This run uses the ASAP7 PDK with modified .lib files. The gates' delay, capacitance and power values were changed, so the results differ from those of the original ASAP7. The other PDK files (.lef, .gds, wire RC) are unchanged.

`src/rtl/branch_predictor_pkg.sv`:
```
// ---------------------------------------------------------------------------
// branch_predictor_pkg
// Shared definitions for the fetch-stage branch predictor:
//   - ctr_t      : 2-bit saturating confidence counter
//   - CTR_*      : counter encodings (strong/weak not-taken, weak/strong taken)
//   - CTR_RESET  : counter value loaded by reset
//   - CTR_ALLOC  : counter value written when a taken branch allocates an entry
//   - ctr_predicts_taken() : direction implied by a counter value
// ---------------------------------------------------------------------------
package branch_predictor_pkg;

  typedef logic [1:0] ctr_t;

  localparam ctr_t CTR_SNT = 2'b00;  // strong not-taken
  localparam ctr_t CTR_WNT = 2'b01;  // weak not-taken
  localparam ctr_t CTR_WT  = 2'b10;  // weak taken
  localparam ctr_t CTR_ST  = 2'b11;  // strong taken

  localparam ctr_t CTR_RESET = CTR_WNT;
  localparam ctr_t CTR_ALLOC = CTR_WT;

  // The upper counter bit alone carries the direction.
  function automatic logic ctr_predicts_taken(input ctr_t c);
    return c[1];
  endfunction

endpackage

```
`src/rtl/branch_predictor_sat_counter2.sv`:
```
// ---------------------------------------------------------------------------
// sat_counter2
// Next-state function of a 2-bit saturating counter.
// Ports:
//   cur   in  2  current counter value
//   taken in  1  resolved outcome: 1 = count up, 0 = count down
//   nxt   out 2  next counter value, held at 00 / 11 at the extremes
// ---------------------------------------------------------------------------
module sat_counter2
  import branch_predictor_pkg::*;
(
  input  logic [1:0] cur,
  input  logic       taken,
  output logic [1:0] nxt
);

  always_comb begin
    nxt = cur;
    if (taken) begin
      if (cur != CTR_ST) nxt = cur + 2'd1;
    end else begin
      if (cur != CTR_SNT) nxt = cur - 2'd1;
    end
  end

endmodule

```
`src/rtl/branch_predictor.sv`:
```
// ---------------------------------------------------------------------------
// branch_predictor
// Fetch-stage direct-mapped branch predictor. Each entry holds a valid bit,
// a tag, a target and a 2-bit saturating counter. The lookup feeds the PC
// select mux (pred_taken -> Choose, pred_target -> In2, In1 = PC+4) in the
// same cycle as if_pc. EX trains the table on every resolved branch/jump and
// reports mispredictions so younger stages can be flushed.
//
// Ports:
//   clk            in   1  rising-edge clock
//   rst_n          in   1  asynchronous active-low reset
//   if_pc          in   n  PC being fetched
//   pred_taken     out  1  redirect fetch to pred_target
//   pred_target    out  n  predicted target (0 on a miss)
//   ex_valid       in   1  EX holds a real instruction
//   ex_is_branch   in   1  EX instruction is a branch or jal/jalr
//   ex_pc          in   n  PC of the EX instruction
//   ex_taken       in   1  resolved direction
//   ex_target      in   n  resolved target
//   ex_pred_taken  in   1  direction predicted for this instruction
//   ex_pred_target in   n  target predicted for this instruction
//   ex_mispredict  out  1  flush younger stages, refetch from ex_redirect
//   ex_redirect    out  n  correct next PC (meaningful when ex_mispredict=1)
//
// Qualification: there is no backpressure. An EX slot is consumed in the
// cycle it is presented; it trains the table and may raise ex_mispredict
// only when ex_valid && ex_is_branch, otherwise all ex_* inputs are ignored.
// ---------------------------------------------------------------------------
module branch_predictor
  import branch_predictor_pkg::*;
#(
  parameter int n        = 32,
  parameter int IDX_BITS = 4
) (
  input  logic         clk,
  input  logic         rst_n,
  input  logic [n-1:0] if_pc,
  output logic         pred_taken,
  output logic [n-1:0] pred_target,
  input  logic         ex_valid,
  input  logic         ex_is_branch,
  input  logic [n-1:0] ex_pc,
  input  logic         ex_taken,
  input  logic [n-1:0] ex_target,
  input  logic         ex_pred_taken,
  input  logic [n-1:0] ex_pred_target,
  output logic         ex_mispredict,
  output logic [n-1:0] ex_redirect
);

  localparam int ENTRIES = 1 << IDX_BITS;
  localparam int TAG_W   = n - IDX_BITS - 2;

  // Table held in flops so the lookup can be purely combinational.
  logic             tbl_valid [ENTRIES];
  logic [TAG_W-1:0] tbl_tag   [ENTRIES];
  logic [n-1:0]     tbl_tgt   [ENTRIES];
  ctr_t             tbl_ctr   [ENTRIES];

  // -------------------------------------------------------------------------
  // Lookup (fetch side)
  // -------------------------------------------------------------------------
  logic [IDX_BITS-1:0] if_idx;
  logic [TAG_W-1:0]    if_tag;
  logic                if_hit;

  assign if_idx = if_pc[IDX_BITS+1:2];
  assign if_tag = if_pc[n-1:IDX_BITS+2];
  assign if_hit = tbl_valid[if_idx] && (tbl_tag[if_idx] == if_tag);

  assign pred_taken  = if_hit && ctr_predicts_taken(tbl_ctr[if_idx]);
  assign pred_target = if_hit ? tbl_tgt[if_idx] : '0;

  // Instruction-alignment bits never take part in the lookup.
  logic unused_if_pc_low;
  assign unused_if_pc_low = ^if_pc[1:0];

  // -------------------------------------------------------------------------
  // Resolve (EX side)
  // -------------------------------------------------------------------------
  logic ex_update;

  assign ex_update = ex_valid && ex_is_branch;

  // A taken prediction with the wrong target is as bad as a wrong direction;
  // a not-taken resolution never cares what target was predicted.
  assign ex_mispredict = ex_update &&
                         ((ex_pred_taken != ex_taken) ||
                          (ex_taken && (ex_pred_target != ex_target)));
  assign ex_redirect   = ex_taken ? ex_target : (ex_pc + n'(4));

  // -------------------------------------------------------------------------
  // Training
  // -------------------------------------------------------------------------
  logic [IDX_BITS-1:0] ex_idx;
  logic [TAG_W-1:0]    ex_tag;
  logic                ex_hit;
  logic [1:0]          ex_ctr_nxt;

  assign ex_idx = ex_pc[IDX_BITS+1:2];
  assign ex_tag = ex_pc[n-1:IDX_BITS+2];
  assign ex_hit = tbl_valid[ex_idx] && (tbl_tag[ex_idx] == ex_tag);

  sat_counter2 u_sat_counter2 (
    .cur   (tbl_ctr[ex_idx]),
    .taken (ex_taken),
    .nxt   (ex_ctr_nxt)
  );

  // Writes land at the clock edge only, so a lookup of the index being
  // trained in the same cycle still sees the old contents.
  always_ff @(posedge clk or negedge rst_n) begin
    if (!rst_n) begin
      for (int i = 0; i < ENTRIES; i++) begin
        tbl_valid[i] <= 1'b0;
        tbl_tag[i]   <= '0;
        tbl_tgt[i]   <= '0;
        tbl_ctr[i]   <= CTR_RESET;
      end
    end else if (ex_update) begin
      if (ex_hit) begin
        tbl_ctr[ex_idx] <= ex_ctr_nxt;
        if (ex_taken) tbl_tgt[ex_idx] <= ex_target;
      end else if (ex_taken) begin
        // Taken miss replaces whatever lived at this index (aliasing).
        tbl_valid[ex_idx] <= 1'b1;
        tbl_tag[ex_idx]   <= ex_tag;
        tbl_tgt[ex_idx]   <= ex_target;
        tbl_ctr[ex_idx]   <= CTR_ALLOC;
      end
    end
  end

endmodule

```
`config.mk`:
```
export PLATFORM = asap7
export DESIGN_NAME = branch_predictor
export DESIGN_NICKNAME = d
export VERILOG_FILES = /design/src/rtl/branch_predictor_pkg.sv /design/src/rtl/branch_predictor_sat_counter2.sv /design/src/rtl/branch_predictor.sv
export SDC_FILE = /design/constraint.sdc
export NUM_CORES = 2
export LEC_CHECK = 0
export ABC_CLOCK_PERIOD_IN_PS = 900
export BUFFER_PORTS_ARGS = -buffer_cell BUFx2_ASAP7_75t_R
export CORE_UTILIZATION = 35
export CORNER = TC
export DETAILED_ROUTE_END_ITERATION = 12
export GPL_ROUTABILITY_DRIVEN = 1
export SYNTH_ARGS = -nofsm -noshare
export SYNTH_HDL_FRONTEND = slang
export SYNTH_SLANG_ARGS = --single-unit
export TC_NLDM_LIB_FILES = /design/modified/asap7sc7p5t_AO_RVT_TT_nldm_211120.lib /design/modified/asap7sc7p5t_INVBUF_RVT_TT_nldm_220122.lib /design/modified/asap7sc7p5t_OA_RVT_TT_nldm_211120.lib /design/modified/asap7sc7p5t_SIMPLE_RVT_TT_nldm_211120.lib /design/modified/asap7sc7p5t_SEQ_RVT_TT_nldm_220123.lib
```
`constraint.sdc`:
```
# times in ps, capacitances in fF
create_clock -name clk -period 900 [get_ports clk]
set_input_delay 180 -clock clk [delete_from_list [all_inputs] [get_ports clk]]
set_output_delay 180 -clock clk [all_outputs]
set_load 1 [all_outputs]
```
`asap7_excerpts/config.mk`:
```
# Excerpt of asap7/config.mk
# A value set with ?= is a default, which the design's own settings replace.
export DONT_USE_CELLS          = *x1p*_ASAP7* *xp*_ASAP7*
export DONT_USE_CELLS          += SDF* ICG*
export IO_PLACER_H             ?= M4
export IO_PLACER_V             ?= M5
export MIN_ROUTING_LAYER       ?= M2
export MIN_CLK_ROUTING_LAYER   ?= M4
export MAX_ROUTING_LAYER       ?= M7
```
`asap7_excerpts/tech.lef`:
```
# Excerpt of asap7/lef/asap7_tech_1x_201209.lef
LAYER M1
  TYPE ROUTING ;
  DIRECTION VERTICAL ;
  PITCH 0.036 ;
  WIDTH 0.018 ;
END M1
LAYER M2
  TYPE ROUTING ;
  DIRECTION HORIZONTAL ;
  WIDTH 0.018 ;
  PITCH 0.045 0.036 ;
END M2
LAYER M3
  TYPE ROUTING ;
  DIRECTION VERTICAL ;
  PITCH 0.036 ;
  WIDTH 0.018 ;
END M3
LAYER M4
  TYPE ROUTING ;
  DIRECTION HORIZONTAL ;
  PITCH 0.048 ;
  WIDTH 0.024 ;
END M4
LAYER M5
  TYPE ROUTING ;
  DIRECTION VERTICAL ;
  PITCH 0.048 ;
  WIDTH 0.024 ;
END M5
LAYER M6
  TYPE ROUTING ;
  DIRECTION HORIZONTAL ;
  PITCH 0.064 ;
  WIDTH 0.032 ;
END M6
LAYER M7
  TYPE ROUTING ;
  DIRECTION VERTICAL ;
  PITCH 0.064 ;
  WIDTH 0.032 ;
  TYPE ROUTING ;
  DIRECTION VERTICAL ;
END M7
# Excerpt of asap7/lef/asap7sc7p5t_28_R_1x_220121a.lef
SITE asap7sc7p5t
  CLASS CORE ;
  SIZE 0.054 BY 0.270 ;
END asap7sc7p5t
```
`asap7_excerpts/setRC.tcl`:
```
# Excerpt of asap7/setRC.tcl
# Resistance in kohm and capacitance in fF, per um of wire. Final timing uses extracted values instead.
set_layer_rc -layer M2 -resistance 4.62311E-02 -capacitance 1.84542E-01
set_layer_rc -layer M3 -resistance 3.63251E-02 -capacitance 1.53955E-01
set_layer_rc -layer M4 -resistance 2.03083E-02 -capacitance 1.89434E-01
set_layer_rc -layer M5 -resistance 1.93005E-02 -capacitance 1.71593E-01
set_layer_rc -layer M6 -resistance 1.18619E-02 -capacitance 1.76146E-01
set_layer_rc -layer M7 -resistance 1.25311E-02 -capacitance 1.47030E-01
set_wire_rc -signal -resistance 3.23151E-02 -capacitance 1.73323E-01
set_wire_rc -clock -resistance 5.13971E-02 -capacitance 1.44549E-01
```
`asap7_excerpts/modified/cells.lib`:
```
/* Modified .lib (not the original ASAP7 values) */
/* An excerpt, not the whole library; the values are the modified ones that the flow read. It holds,
   for a selection of cell families, the type with the most total area after synthesis. It also
   covers part of the worst setup path after synthesis. Some of that path's arcs have their delay
   table, with only the index points near the path's slews and loads. Of an arc's conditions, only
   those that set its delay on the path are kept. Further tables are examples, with their first few
   index points only. All files have the units and conditions of the first. Everything else is left
   out. */
/* /design/modified/asap7sc7p5t_AO_RVT_TT_nldm_211120.lib (modified) */
library (asap7sc7p5t_AO_RVT_TT_nldm_211120) {
  delay_model : table_lookup;
  capacitive_load_unit (1,ff);
  leakage_power_unit : "1pW";
  time_unit : "1ps";
  voltage_unit : "1V";
  nom_voltage : 0.7;
  lu_table_template (delay_template_7x7_x1) {
    variable_1 : input_net_transition;
    variable_2 : total_output_net_capacitance;
  }
  power_lut_template (power_template_7x7_x1) {
    variable_1 : input_transition_time;
    variable_2 : total_output_net_capacitance;
  }
  cell (AO21x1_ASAP7_75t_R) {
    area : 0.08748;
    leakage_power () {
      value : 118.906;
    }
    pin (Y) {
      direction : output;
      function : "(A1 * A2) + (B)";
      internal_power () {
        related_pin : "B";
        when : "(!A1 * !A2)";
        rise_power (power_template_7x7_x1) {
          index_1 ("5, 10, 20");
          index_2 ("0.72, 1.44, 2.88");
          values ( \
            "0.0869219, 0.0904084, 0.0932627", \
            "0.0833443, 0.0866338, 0.0895931", \
            "0.079839, 0.0826113, 0.0863457" \
          );
        }
      }
    }
    pin (A1) {
      direction : input;
      capacitance : 0.517103;
    }
    pin (A2) {
      direction : input;
      capacitance : 0.530119;
    }
    pin (B) {
      direction : input;
      capacitance : 0.530785;
    }
  }
  cell (AO21x2_ASAP7_75t_R) {
    area : 0.10206;
    pin (Y) {
      direction : output;
      function : "(A1 * A2) + (B)";
      timing () {
        related_pin : "A2";
        timing_sense : positive_unate;
        timing_type : combinational;
        cell_rise (delay_template_7x7_x1) {
          index_1 ("20, 40");
          index_2 ("1.44, 2.88, 5.76");
          values ( \
            "28.1085, 32.306, 39.4666", \
            "34.1593, 38.3515, 45.5625" \
          );
        }
      }
    }
    pin (A1) {
      direction : input;
      capacitance : 0.517395;
    }
    pin (A2) {
      direction : input;
      capacitance : 0.531774;
    }
    pin (B) {
      direction : input;
      capacitance : 0.532375;
    }
  }
}
/* /design/modified/asap7sc7p5t_INVBUF_RVT_TT_nldm_220122.lib (modified) */
library (asap7sc7p5t_INVBUF_RVT_TT_nldm_211120) {
  lu_table_template (delay_template_7x7_x1) {
    variable_1 : input_net_transition;
    variable_2 : total_output_net_capacitance;
  }
  cell (BUFx12f_ASAP7_75t_R) {
    area : 0.26244;
    pin (Y) {
      direction : output;
      function : "A";
      timing () {
        related_pin : "A";
        timing_sense : positive_unate;
        timing_type : combinational;
        cell_rise (delay_template_7x7_x1) {
          index_1 ("10, 20, 40, 80");
          index_2 ("5.76, 11.52, 23.04");
          values ( \
            "20.6924, 23.8473, 29.3392", \
            "24.6367, 27.7765, 33.2722", \
            "30.5756, 33.7969, 39.4038", \
            "38.7385, 42.0941, 47.7434" \
          );
        }
      }
    }
    pin (A) {
      direction : input;
      capacitance : 2.20231;
    }
  }
  cell (BUFx2_ASAP7_75t_R) {
    area : 0.0729;
    leakage_power () {
      value : 152.797;
    }
    pin (Y) {
      direction : output;
      function : "A";
    }
    pin (A) {
      direction : input;
      capacitance : 0.502222;
    }
  }
  cell (INVx1_ASAP7_75t_R) {
    area : 0.04374;
    leakage_power () {
      value : 97.2017;
    }
    pin (Y) {
      direction : output;
      function : "!A";
      timing () {
        related_pin : "A";
        timing_sense : negative_unate;
        timing_type : combinational;
        cell_rise (delay_template_7x7_x1) {
          index_1 ("5, 10, 20");
          index_2 ("0.72, 1.44, 2.88");
          values ( \
            "8.08137, 11.5143, 18.2233", \
            "10.1783, 13.5906, 20.2561", \
            "13.564, 17.8643, 24.7626" \
          );
        }
      }
    }
    pin (A) {
      direction : input;
      capacitance : 0.712917;
    }
  }
}
/* /design/modified/asap7sc7p5t_OA_RVT_TT_nldm_211120.lib (modified) */
library (asap7sc7p5t_OA_RVT_TT_nldm_211120) {
  lu_table_template (delay_template_7x7_x1) {
    variable_1 : input_net_transition;
    variable_2 : total_output_net_capacitance;
  }
  power_lut_template (power_template_7x7_x1) {
    variable_1 : input_transition_time;
    variable_2 : total_output_net_capacitance;
  }
  cell (OA211x2_ASAP7_75t_R) {
    area : 0.11664;
    leakage_power () {
      value : 289.956;
    }
    pin (Y) {
      direction : output;
      function : "(A1 * B * C) + (A2 * B * C)";
      timing () {
        related_pin : "A1";
        timing_sense : positive_unate;
        timing_type : combinational;
        cell_rise (delay_template_7x7_x1) {
          index_1 ("5, 10");
          index_2 ("1.44, 2.88, 5.76");
          values ( \
            "21.3603, 24.7597, 30.4354", \
            "22.5044, 25.9081, 31.577" \
          );
        }
      }
      internal_power () {
        related_pin : "C";
        when : "(!A1 * A2 * B)";
        rise_power (power_template_7x7_x1) {
          index_1 ("5, 10, 20");
          index_2 ("1.44, 2.88, 5.76");
          values ( \
            "0.197047, 0.20352, 0.211789", \
            "0.194983, 0.201601, 0.210439", \
            "0.193513, 0.199624, 0.20793" \
          );
        }
      }
    }
    pin (A1) {
      direction : input;
      capacitance : 0.546663;
    }
    pin (A2) {
      direction : input;
      capacitance : 0.578937;
    }
    pin (B) {
      direction : input;
      capacitance : 0.441069;
    }
    pin (C) {
      direction : input;
      capacitance : 0.452988;
    }
  }
}
/* /design/modified/asap7sc7p5t_SIMPLE_RVT_TT_nldm_211120.lib (modified) */
library (asap7sc7p5t_SIMPLE_RVT_TT_nldm_211120) {
  lu_table_template (delay_template_7x7_x1) {
    variable_1 : input_net_transition;
    variable_2 : total_output_net_capacitance;
  }
  cell (AND2x2_ASAP7_75t_R) {
    area : 0.08748;
    leakage_power () {
      value : 226.177;
    }
    pin (Y) {
      direction : output;
      function : "(A * B)";
    }
    pin (A) {
      direction : input;
      capacitance : 0.410827;
    }
    pin (B) {
      direction : input;
      capacitance : 0.447374;
    }
  }
  cell (AND3x2_ASAP7_75t_R) {
    area : 0.10206;
    pin (Y) {
      direction : output;
      function : "(A * B * C)";
      timing () {
        related_pin : "C";
        timing_sense : positive_unate;
        timing_type : combinational;
        cell_rise (delay_template_7x7_x1) {
          index_1 ("20, 40, 80");
          index_2 ("1.44, 2.88");
          values ( \
            "27.1685, 30.8418", \
            "29.935, 33.6501", \
            "34.306, 38.1097" \
          );
        }
      }
    }
    pin (A) {
      direction : input;
      capacitance : 0.501889;
    }
    pin (B) {
      direction : input;
      capacitance : 0.468184;
    }
    pin (C) {
      direction : input;
      capacitance : 0.496497;
    }
  }
  cell (AND5x1_ASAP7_75t_R) {
    area : 0.11664;
    pin (Y) {
      direction : output;
      function : "(A * B * C * D * E)";
      timing () {
        related_pin : "E";
        timing_sense : positive_unate;
        timing_type : combinational;
        cell_rise (delay_template_7x7_x1) {
          index_1 ("10, 20, 40, 80");
          index_2 ("5.76, 11.52");
          values ( \
            "53.6067, 74.0889", \
            "54.9913, 75.4667", \
            "57.2122, 77.7036", \
            "60.7647, 81.2997" \
          );
        }
      }
    }
    pin (A) {
      direction : input;
      capacitance : 0.438136;
    }
    pin (B) {
      direction : input;
      capacitance : 0.397513;
    }
    pin (C) {
      direction : input;
      capacitance : 0.396724;
    }
    pin (D) {
      direction : input;
      capacitance : 0.397947;
    }
    pin (E) {
      direction : input;
      capacitance : 0.42927;
    }
  }
  cell (AND5x2_ASAP7_75t_R) {
    area : 0.2916;
    pin (Y) {
      direction : output;
      function : "(A * B * C * D * E)";
      timing () {
        related_pin : "B";
        timing_sense : positive_unate;
        timing_type : combinational;
        cell_rise (delay_template_7x7_x1) {
          index_1 ("5, 10, 20, 40");
          index_2 ("5.76, 11.52, 23.04");
          values ( \
            "39.0184, 50.4363, 71.1037", \
            "40.1334, 51.5509, 72.218", \
            "42.1988, 53.618, 74.2928", \
            "46.1633, 57.6307, 78.3137" \
          );
        }
      }
      timing () {
        related_pin : "E";
        timing_sense : positive_unate;
        timing_type : combinational;
        cell_rise (delay_template_7x7_x1) {
          index_1 ("20, 40");
          index_2 ("5.76, 11.52");
          values ( \
            "45.8567, 57.2759", \
            "48.4874, 59.8998" \
          );
        }
      }
    }
    pin (A) {
      direction : input;
      capacitance : 0.847803;
    }
    pin (B) {
      direction : input;
      capacitance : 0.806625;
    }
    pin (C) {
      direction : input;
      capacitance : 0.831145;
    }
    pin (D) {
      direction : input;
      capacitance : 0.805475;
    }
    pin (E) {
      direction : input;
      capacitance : 0.794694;
    }
  }
  cell (MAJx2_ASAP7_75t_R) {
    area : 0.13122;
    leakage_power () {
      value : 263.499;
    }
    pin (Y) {
      direction : output;
      function : "(A * B) + (A * C) + (B * C)";
      timing () {
        related_pin : "A";
        timing_sense : positive_unate;
        timing_type : combinational;
        cell_rise (delay_template_7x7_x1) {
          index_1 ("5, 10");
          index_2 ("1.44, 2.88");
          values ( \
            "24.6413, 29.0139", \
            "26.3187, 30.6826" \
          );
        }
      }
    }
    pin (A) {
      direction : input;
      capacitance : 0.663356;
    }
    pin (B) {
      direction : input;
      capacitance : 1.25176;
    }
    pin (C) {
      direction : input;
      capacitance : 1.0645;
    }
  }
  cell (NAND2x1_ASAP7_75t_R) {
    area : 0.08748;
    leakage_power () {
      value : 163.312;
    }
    pin (Y) {
      direction : output;
      function : "(!A) + (!B)";
      timing () {
        related_pin : "A";
        timing_sense : negative_unate;
        timing_type : combinational;
        cell_rise (delay_template_7x7_x1) {
          index_1 ("5, 10, 20");
          index_2 ("0.72, 1.44");
          values ( \
            "12.8676, 16.5432", \
            "14.9947, 18.791", \
            "19.5309, 23.2556" \
          );
        }
      }
    }
    pin (A) {
      direction : input;
      capacitance : 0.990183;
    }
    pin (B) {
      direction : input;
      capacitance : 0.990331;
    }
  }
  cell (NOR2x1_ASAP7_75t_R) {
    area : 0.08748;
    leakage_power () {
      value : 124.735;
    }
    pin (Y) {
      direction : output;
      function : "(!A * !B)";
      timing () {
        related_pin : "A";
        timing_sense : negative_unate;
        timing_type : combinational;
        cell_rise (delay_template_7x7_x1) {
          index_1 ("5, 10");
          index_2 ("0.72, 1.44");
          values ( \
            "12.4398, 16.2004", \
            "14.4552, 18.2454" \
          );
        }
      }
    }
    pin (A) {
      direction : input;
      capacitance : 1.09148;
    }
    pin (B) {
      direction : input;
      capacitance : 1.10873;
    }
  }
  cell (OR3x1_ASAP7_75t_R) {
    area : 0.08748;
    leakage_power () {
      value : 151.143;
    }
    pin (Y) {
      direction : output;
      function : "(A) + (B) + (C)";
      timing () {
        related_pin : "A";
        timing_sense : positive_unate;
        timing_type : combinational;
        cell_rise (delay_template_7x7_x1) {
          index_1 ("5, 10");
          index_2 ("0.72, 1.44");
          values ( \
            "11.1759, 13.7466", \
            "12.5835, 15.1493" \
          );
        }
      }
    }
    pin (A) {
      direction : input;
      capacitance : 0.508698;
    }
    pin (B) {
      direction : input;
      capacitance : 0.475633;
    }
    pin (C) {
      direction : input;
      capacitance : 0.475879;
    }
  }
  cell (TIEHIx1_ASAP7_75t_R) {
    area : 0.04374;
    leakage_power () {
      value : 1.65721;
    }
    pin (H) {
      direction : output;
      function : "1";
    }
  }
  cell (XNOR2x1_ASAP7_75t_R) {
    area : 0.17496;
    pin (Y) {
      direction : output;
      function : "(A * B) + (!A * !B)";
      timing () {
        related_pin : "B";
        timing_sense : positive_unate;
        timing_type : combinational;
        when : "A";
        cell_rise (delay_template_7x7_x1) {
          index_1 ("5, 10, 20");
          index_2 ("0.72, 1.44");
          values ( \
            "30.017, 33.2405", \
            "31.792, 35.0129", \
            "35.3846, 38.5291" \
          );
        }
      }
    }
    pin (A) {
      direction : input;
      capacitance : 1.26123;
    }
    pin (B) {
      direction : input;
      capacitance : 1.25857;
    }
  }
  cell (XNOR2x2_ASAP7_75t_R) {
    area : 0.16038;
    leakage_power () {
      value : 288.575;
    }
    pin (Y) {
      direction : output;
      function : "(A * B) + (!A * !B)";
    }
    pin (A) {
      direction : input;
      capacitance : 0.807304;
    }
    pin (B) {
      direction : input;
      capacitance : 0.780489;
    }
  }
}
/* /design/modified/asap7sc7p5t_SEQ_RVT_TT_nldm_220123.lib (modified) */
library (asap7sc7p5t_SEQ_RVT_TT_nldm_220123) {
  lu_table_template (delay_template_7x7) {
    variable_1 : input_net_transition;
    variable_2 : total_output_net_capacitance;
  }
  power_lut_template (passive_power_template_7x1) {
    variable_1 : input_transition_time;
  }
  cell (DFFASRHQNx1_ASAP7_75t_R) {
    area : 0.37908;
    leakage_power () {
      value : 493.429;
    }
    pin (QN) {
      direction : output;
      function : "IQN";
      timing () {
        related_pin : "CLK";
        timing_sense : non_unate;
        timing_type : rising_edge;
        cell_rise (delay_template_7x7) {
          index_1 ("5, 10");
          index_2 ("0.72, 1.44");
          values ( \
            "70.7747, 77.9322", \
            "73.1548, 80.3099" \
          );
        }
      }
    }
    pin (CLK) {
      direction : input;
      capacitance : 0.388835;
      internal_power () {
        when : "(!D * !RESETN * !SETN * !QN)";
        rise_power (passive_power_template_7x1) {
          index_1 ("5, 10");
          values ( \
            "0.267014, 0.264108" \
          );
        }
      }
    }
    pin (D) {
      direction : input;
      capacitance : 0.47181;
    }
    pin (RESETN) {
      direction : input;
      capacitance : 0.621424;
    }
    pin (SETN) {
      direction : input;
      capacitance : 0.906738;
    }
    ff (IQN,IQNN) {
      clear : "!SETN";
      clocked_on : "CLK";
      next_state : "!D";
      preset : "!RESETN";
    }
  }
}
```
Results with the modified .lib:
## Yosys cells after proc, flatten, opt, wreduce, memory -nomap -nowiden

Cells that the tools add are included.

| cells by class | value |
|---|---|
| reduce and logical (&&, ||, !) cells | 13 |
| magnitude comparators | 3 |
| add/subtract/negate cells | 3 |
| div/mod/pow operators | 0 |
| multipliers | 0 |
| eq/ne operators | 5 |
| shift operators | 0 |
| bitwise operators | 7 |
| multiplexer cells | 39 |

Operator list:

| cell | number |
|---|---|
| 512-bit bitwise mux | 1 |
| 416-bit bitwise mux | 1 |
| 32-bit 2-to-1 mux | 7 |
| 26-bit binary-select mux with 4-bit select | 2 |
| 26-bit 2-to-1 mux | 5 |
| 32-bit binary-select mux with 4-bit select | 1 |
| 32-bit demux with 4-bit select | 1 |
| 26-bit demux with 4-bit select | 1 |
| 26-bit == test | 2 |
| 32-bit by 3-bit adder with 32-bit output (second input constant) | 1 |
| 32-bit bitwise mux | 1 |
| 32-bit != test | 1 |
| 16-bit bitwise OR | 2 |
| 16-bit bitwise AND | 1 |
| 2-bit binary-select mux with 4-bit select | 2 |
| 2-bit 2-to-1 mux | 8 |
| 16-bit inverter | 1 |
| 5-bit >= comparator (second input constant) | 2 |
| 4-bit inverter with 5-bit output | 2 |
| 1-bit binary-select mux with 4-bit select | 2 |
| 2-bit demux with 4-bit select | 1 |
| 1-bit logical AND | 7 |
| 5-bit by 1-bit < comparator with 1-bit output (second input constant) | 1 |
| 1-bit 2-to-1 mux | 5 |
| 10 further kinds | 12 |

| word-level totals | value |
|---|---|
| memories | 0 |
| ROM bits | 0 |
| RAM bits | 0 |
| input bits | 134 |
| bits in registers | 976 |
| bits in latches | 0 |
| logic and storage cells | 134 |

## Logic depth before layout (Yosys ltp)

| depth | value |
|---|---|
| depth after elaboration | 9 |
| depth in mapped cells | 16 |
| gate-level depth less buffers | 10 |

## Modules after synthesis

A second synthesis with hierarchy kept.

| unflattened totals | value |
|---|---|
| cells, all modules | 6740 |
| area, all modules | 878.183 um^2 |

Modules (own cells, without submodules):

| module | sequential area each (um^2) | instances | area an instance (um^2) | cells an instance |
|---|---|---|---|---|
| branch_predictor | 369.982 | 1 | 877.876 | 6737 |
| sat_counter2 | 0.000 | 1 | 0.306 | 3 |

## Least setup slack after synthesis

OpenSTA, ideal clock, no wires.

| path | value |
|---|---|
| path type | input port to output port |
| from | in ex_pc[2] |
| to | out ex_redirect[30] |
| slack | 97.8 ps |
| data arrival time | 622.2 ps |
| cell stages on the path | 13 |
| data required time | 720.0 ps |
| path through | BUFx6f -> BUFx12f -> BUFx12f -> BUFx12f -> AND5x2 -> AND5x1 -> AND5x2 -> AND5x2 -> AND5x1 -> AND4x1 -> AND3x2 -> XNOR2x1 -> AO21x2 |

| between the ends | value |
|---|---|
| longest elaborated chain between the ends | 2 |

RTL lines:

| item | RTL line | RTL |
|---|---|---|
| from (decl) | branch_predictor.sv:42 | `input logic [n-1:0] ex_pc,` |
| 32-bit by 3-bit adder with 32-bit output | branch_predictor.sv:90 | `assign ex_redirect = ex_taken ? ex_target : (ex_pc + n'(4));` |
| 32-bit 2-to-1 mux | branch_predictor.sv:90 |  |
| to (decl) | branch_predictor.sv:48 | `output logic [n-1:0] ex_redirect` |

Every way passes these cells.

## Worst setup path in the final report

| path | value |
|---|---|
| from | in if_pc[2] |
| to | out pred_target[22] |

| between the ends | value |
|---|---|
| longest elaborated chain between the ends | 7 |
| elaborated cells on any way between the ends | 13 |
| classes of those cells | 1 x eq/ne; 10 x mux; 1 x bitwise; 1 x reduce/logical |

RTL lines:

| item | RTL line | RTL |
|---|---|---|
| from (decl) | branch_predictor.sv:37 | `input logic [n-1:0] if_pc,` |
| 4-bit inverter with 5-bit output (implied by the code) * | branch_predictor.sv:69, branch_predictor.sv:72 |  |
| 26-bit binary-select mux with 4-bit select | branch_predictor.sv:69 | `assign if_hit = tbl_valid[if_idx] && (tbl_tag[if_idx] == if_tag);` |
| 26-bit 2-to-1 mux (implied by the code) (2 in series) | branch_predictor.sv:69 |  |
| 26-bit == test | branch_predictor.sv:69 |  |
| 1-bit logical AND | branch_predictor.sv:69 |  |
| 32-bit 2-to-1 mux * | branch_predictor.sv:72 | `assign pred_target = if_hit ? tbl_tgt[if_idx] : '0;` |
| to (decl) | branch_predictor.sv:39 | `output logic [n-1:0] pred_target,` |

Every way passes the cells marked *; elsewhere a longest branch is shown, timed or not. The select of a mux whose other input is x is not followed.

## The excerpt's cells in the synthesized netlist

Instances and area:

| cell type | number | area (um^2) |
|---|---|---|
| DFFASRHQNx1 | 976 | 369.982 |
| OA211x2 | 630 | 73.483 |
| AO21x1 | 753 | 65.872 |
| NAND2x1 | 718 | 62.811 |
| OR3x1 | 523 | 45.752 |
| BUFx2 | 555 | 40.460 |
| NOR2x1 | 382 | 33.417 |
| AND2x2 | 316 | 27.644 |
| INVx1 | 576 | 25.194 |
| XNOR2x2 | 36 | 5.774 |
| AND5x1 | 17 | 1.983 |
| BUFx12f | 6 | 1.575 |
| AND5x2 | 3 | 0.875 |
| XNOR2x1 | 2 | 0.350 |
| MAJx2 | 2 | 0.262 |
| AND3x2 | 1 | 0.102 |
| AO21x2 | 1 | 0.102 |
| TIEHIx1 | 1 | 0.044 |
| other types (32) | 1195 | 131.176 |
| all cells | 6693 | 886.858 |

## Cell delays on the worst setup path before layout

OpenSTA, ideal clock, no wires.

| start of the path | value |
|---|---|
| path type | input port to output port |
| input arrival | 180.0 ps |

Arcs:

| cell type | arc | transitions | slew at the input (ps) | output load (fF) | arc delay (ps) |
|---|---|---|---|---|---|
| BUFx6f | A to Y | rise to rise | 0.0 | 11.78 | 24.2 |
| BUFx12f | A to Y | rise to rise | 26.2 | 13.14 | 30.4 |
| BUFx12f | A to Y | rise to rise | 19.1 | 8.79 | 25.9 |
| BUFx12f | A to Y | rise to rise | 14.6 | 6.01 | 22.6 |
| AND5x2 | B to Y | rise to rise | 11.8 | 3.04 | 35.1 |
| AND5x1 | E to Y | rise to rise | 20.7 | 2.02 | 41.8 |
| AND5x2 | E to Y | rise to rise | 24.2 | 5.41 | 45.7 |
| AND5x2 | D to Y | rise to rise | 29.3 | 3.53 | 43.0 |
| AND5x1 | E to Y | rise to rise | 22.5 | 2.18 | 42.5 |
| AND4x1 | D to Y | rise to rise | 25.4 | 2.29 | 35.7 |
| AND3x2 | C to Y | rise to rise | 24.6 | 2.61 | 30.8 |
| XNOR2x1 | B to Y | rise to rise | 17.5 | 0.53 | 33.7 |
| AO21x2 | A2 to Y | rise to rise | 32.8 | 1.00 | 30.7 |

| end of the path | value |
|---|---|
| data arrival time | 622.2 ps |
| data required time | 720.0 ps |
| slack | 97.8 ps |

Results with the modified .lib:
==> summary by stage <==
Clock tree
The clock insertion delay at the later pin of the skew report is 130 ps. The number of gates resized after cts is 0. After clock tree synthesis, the setup repair step added 0 buffers.

The clock passes through at most 3 buffers. The clock-pin slew on the worst setup and hold paths is 20 ps. TritonCTS built the clock tree. The maximum level of the CTS H-tree is 2.

The tree is rooted in a BUFx16f_ASAP7_75t_R. The quantity of hold-fixing buffers added after cts is 0. The number of clock buffers added by TritonCTS is 55. The clock net sink count is 976.

Setup path
The cell that appears most often on the critical path is OA211x2_ASAP7_75t_R. The signal on the critical path passes through BUFx8, BUFx10, BUFx6f, BUFx12f, NAND2x1, OA211x2, OR3x1, OA211x2, OA21x2, BUFx2. The category of the worst setup path capture point is a primary output. The startpoint kind of the worst setup timing path is an input pin. The worst-path maximum fanout is 101. The family with the most delay on the worst path is buffers and inverters. For the worst setup path, the data arrival time is 738 ps. On the critical path, the stage with the largest delay is an instance of BUFx12f_ASAP7_75t_R. By startpoint and endpoint, the worst setup path is classified as in2out.

Together, buffers and inverters on the worst path number 5. STA puts the critical path data required time at 720 ps. The peak per-stage delay on the critical path is 83 ps.

Synthesis
Of all cell types, the one taking the most synthesized area is DFFASRHQNx1_ASAP7_75t_R. The register bit total from synthesis is 976. The prevailing post-synth register cell is DFFASRHQNx1_ASAP7_75t_R.

For this run, the number of Yosys warnings is 1. The number of standard cells after synthesis is 6693. The number of unique standard cell types used by synthesis is 50.

The mean area per synthesized cell is 0.133 um^2. The post-synth design cell area is 887 um^2. The fraction of synthesized cell area taken by the top area cell type is 41.7%. By area the synthesized netlist is led by DFFASRHQNx1_ASAP7_75t_R (42%), OA211x2_ASAP7_75t_R (8.3%), AO21x1_ASAP7_75t_R (7.4%). The fraction of synthesis flops using an asynchronous set or reset pin is 100%. The share of the yosys chip area belonging to registers is 41.7%.

STA
Setup violations remaining at the end of the flow were counted as 5. The max-slew violation count is 59. The smallest clock period supported by the final layout is computed as 918 ps. Setup repair after global routing left no endpoint under its margin. The maximum clock rate is 1090 MHz. Headroom to the max-slew limit came out at -19.3%.

The setup total negative slack is -66.8 ps. In the finished design, the share of the clock period the worst path needs comes to 102%. At the pin with the least slew margin, the transition time is 382 ps.

The count of endpoints failing hold in the final timing report was 0. Setup slack on the critical path of the routed design comes to -18.3 ps. Clock skew on the completed layout was measured at 18.7 ps. On the final layout, the worst hold slack is 53.6 ps.

Finish
Summing all flip-flop and latch instances after layout gives 370 um^2. The final-stage net count is 7663. The diode insertion count for antenna repair is 0. The final non-filler cell total is 8136. The area growth from synthesis to layout is 9.56%. Counting the fill cells in the layout gives 12100. The share of layout cells above drive strength 1 is 28.1%. Leaving out fill and tap cells, the most frequent cells in the layout are DFFASRHQNx1_ASAP7_75t_R (976), TIEHIx1_ASAP7_75t_R (976), AO21x1_ASAP7_75t_R (753). The area occupied by multi-input gates is 440 um^2.

The finished layout cell area is 972 um^2.

Placement
The total of buffers placed on input and output ports is 197. The detailed placer's ending HPWL is 18.7 mm. At the end of routability-driven placement, the weighted congestion stood at 0.618. After detailed placement, the design holds a cell count of 8029. Summing all placed instances gives a cell area of 938 um^2.

Global routing
The pin count of the biggest net entering global routing is 114. The total overflow left after global routing is 0. The global-route wire length before repair is 40.8 mm.

For this run, the total global-route usage over all layers was measured as 12.4%. The number of global-route vias before repair is 59200.

Drt
The total via count after detailed routing is 71700. After detailed routing, the average wire length per cell comes to 3.63 um. The count of nets left with antenna violations after detail routing is 0. In this run, the number of DRC markers left after iteration 0 of detailed routing was 2043. The post-detailed-routing wire length is 29.5 mm. Using the TritonRoute via totals, the vias-per-cell ratio works out to 8.82. The pre-antenna-repair detailed-routing pass consisted of 5 iterations.

After detailed routing, the number of remaining DRC violations is 0.

Floorplanning
The core region is 2520 um^2. The die is 52.3 um wide. The number of primary I/O pins is 200. The die covers 2740 um^2. The row count is 186. The starting density of the core is 35.1%. The height of the die is 52.3 um.

Pwr
Across the VDD grid, the largest voltage drop is 2120 uV. The power per cell area is 3730 nW/um^2. Summed over all cells, the static leakage comes to 1100 nW.

Run status
The run finished, with violations left. The checks that failed: slew limit, setup timing.

Run
The tool flagged a number of max-cap violations equal to 0.

Hold path
The path class of the tightest hold or removal check is in2async.
==> power by group <==
group	total (mW)	leakage [nW]	internal, mW	switching, mW
Clock	1.19	57.8	0.739	0.449
Combinational	0.948	745	0.488	0.459
Sequential	1.49	294	1.33	0.158
==> final cells by class <==
class,instances,area share (%)
Tie cell,976,4.39
Sequential cell,976,38.1
Multi-Input combinational cell,4494,45.3
Clock inverter,8,0.114
Timing Repair Buffer,449,4.59
Inverter,577,2.62
Tap cell,560,1.68
Clock buffer,96,3.21
==> worst reg2reg max path: stages, from the launching register on <==
cell and delay (ps):
DFFASRHQNx1_ASAP7_75t_R 105, NAND2x1_ASAP7_75t_R 31, OA211x2_ASAP7_75t_R 25, AO21x1_ASAP7_75t_R 35, XNOR2x2_ASAP7_75t_R 58, AO21x1_ASAP7_75t_R 27
AND5x1_ASAP7_75t_R 35, AND4x1_ASAP7_75t_R 29, AND4x1_ASAP7_75t_R 56, BUFx6f_ASAP7_75t_R 52, NOR2x2_ASAP7_75t_R 46, BUFx3_ASAP7_75t_R 63
OA21x2_ASAP7_75t_R 33
==> metal layers <==
metal | vias up | global-route usage [%] | wire, um
M2 | 41100 | 29.8 | 10100
M4 | 451 | 4.49 | 4780
M5 | 8 | 1.80 | 654
M6 | 0 | 0 | 2
M3 | 6673 | 24.9 | 14000
M1 | 23500 | - | -
M7 | - | 0.0262 | 0
==> synthesized netlist by cell type (3+ instances only) <==
cell,n
AO22x1_ASAP7_75t_R,5
NOR3x1_ASAP7_75t_R,7
OA21x2_ASAP7_75t_R,478
OR2x2_ASAP7_75t_R,23
AND4x1_ASAP7_75t_R,33
BUFx2_ASAP7_75t_R,555
BUFx4f_ASAP7_75t_R,27
AND5x1_ASAP7_75t_R,17
AND5x2_ASAP7_75t_R,3
DFFASRHQNx1_ASAP7_75t_R,976
OAI22x1_ASAP7_75t_R,10
AND2x2_ASAP7_75t_R,316
AOI21x1_ASAP7_75t_R,32
AO21x1_ASAP7_75t_R,753
AO221x1_ASAP7_75t_R,7
AO31x2_ASAP7_75t_R,4
OA211x2_ASAP7_75t_R,630
BUFx12f_ASAP7_75t_R,6
XOR2x2_ASAP7_75t_R,34
AOI22x1_ASAP7_75t_R,7
BUFx4_ASAP7_75t_R,6
OR4x1_ASAP7_75t_R,38
OR5x1_ASAP7_75t_R,3
OA33x2_ASAP7_75t_R,5
OR3x1_ASAP7_75t_R,523
AND3x1_ASAP7_75t_R,142
AO32x1_ASAP7_75t_R,16
OAI21x1_ASAP7_75t_R,220
BUFx3_ASAP7_75t_R,30
AO33x2_ASAP7_75t_R,14
XNOR2x2_ASAP7_75t_R,36
NAND3x1_ASAP7_75t_R,8
OA22x2_ASAP7_75t_R,7
NOR2x1_ASAP7_75t_R,382
NAND2x1_ASAP7_75t_R,718
INVx1_ASAP7_75t_R,576
NOR2x2_ASAP7_75t_R,9
BUFx6f_ASAP7_75t_R,21
==> final timing paths <==
kind,start,end,slack [ps],depth (start not counted)
max in group asynchronous,rst_n,tbl_valid[9]$_DFFE_PN0P_,533,4
min in group clk,tbl_ctr[1]$_DFFE_PN0P_,tbl_ctr[1]$_DFFE_PN0P_,78,1
worst min register to register,tbl_ctr[1]$_DFFE_PN0P_,tbl_ctr[1]$_DFFE_PN0P_,78,1
worst max register to register,tbl_tag[108]$_DFFE_PN0P_,tbl_tag[198]$_DFFE_PN0P_,287,12
worst max-delay path,if_pc[2],pred_target[22],-18,10
worst min-delay path,rst_n,tbl_tgt[202]$_DFFE_PN0P_,54,1
==> flip-flops by register name (all words and copies together), names as in the netlist <==
name,cells
tbl_tag,416
tbl_ctr,32
tbl_tgt,512
tbl_valid,16
==> per-stage QoR <==
step	setup slack (ps)	total power, mW	utilization (%)
2_1_floorplan	97.8	2.29	-
3_3_place_gp	8.29	2.44	37.1
3_5_place_dp	6.61	2.44	37.1
4_1_cts	6.18	3.61	38.4
5_1_grt	0.544	3.71	38.5
6_report	-18.3	3.63	38.5
==> kinds of logic after synthesis <==
family	count (synthesis)	synth area share [%]
AO/OA/AOI/OAI	2196	25.9
XOR/XNOR	72	1.31
adder cells (fa/ha/maj)	2	0.0296
buffers and inverters	1222	8.66
flip-flops	976	41.7
other	1	0.00493
AND/OR/NAND/NOR	2224	22.4
No activity file was read; power rests on OpenSTA's default activity.
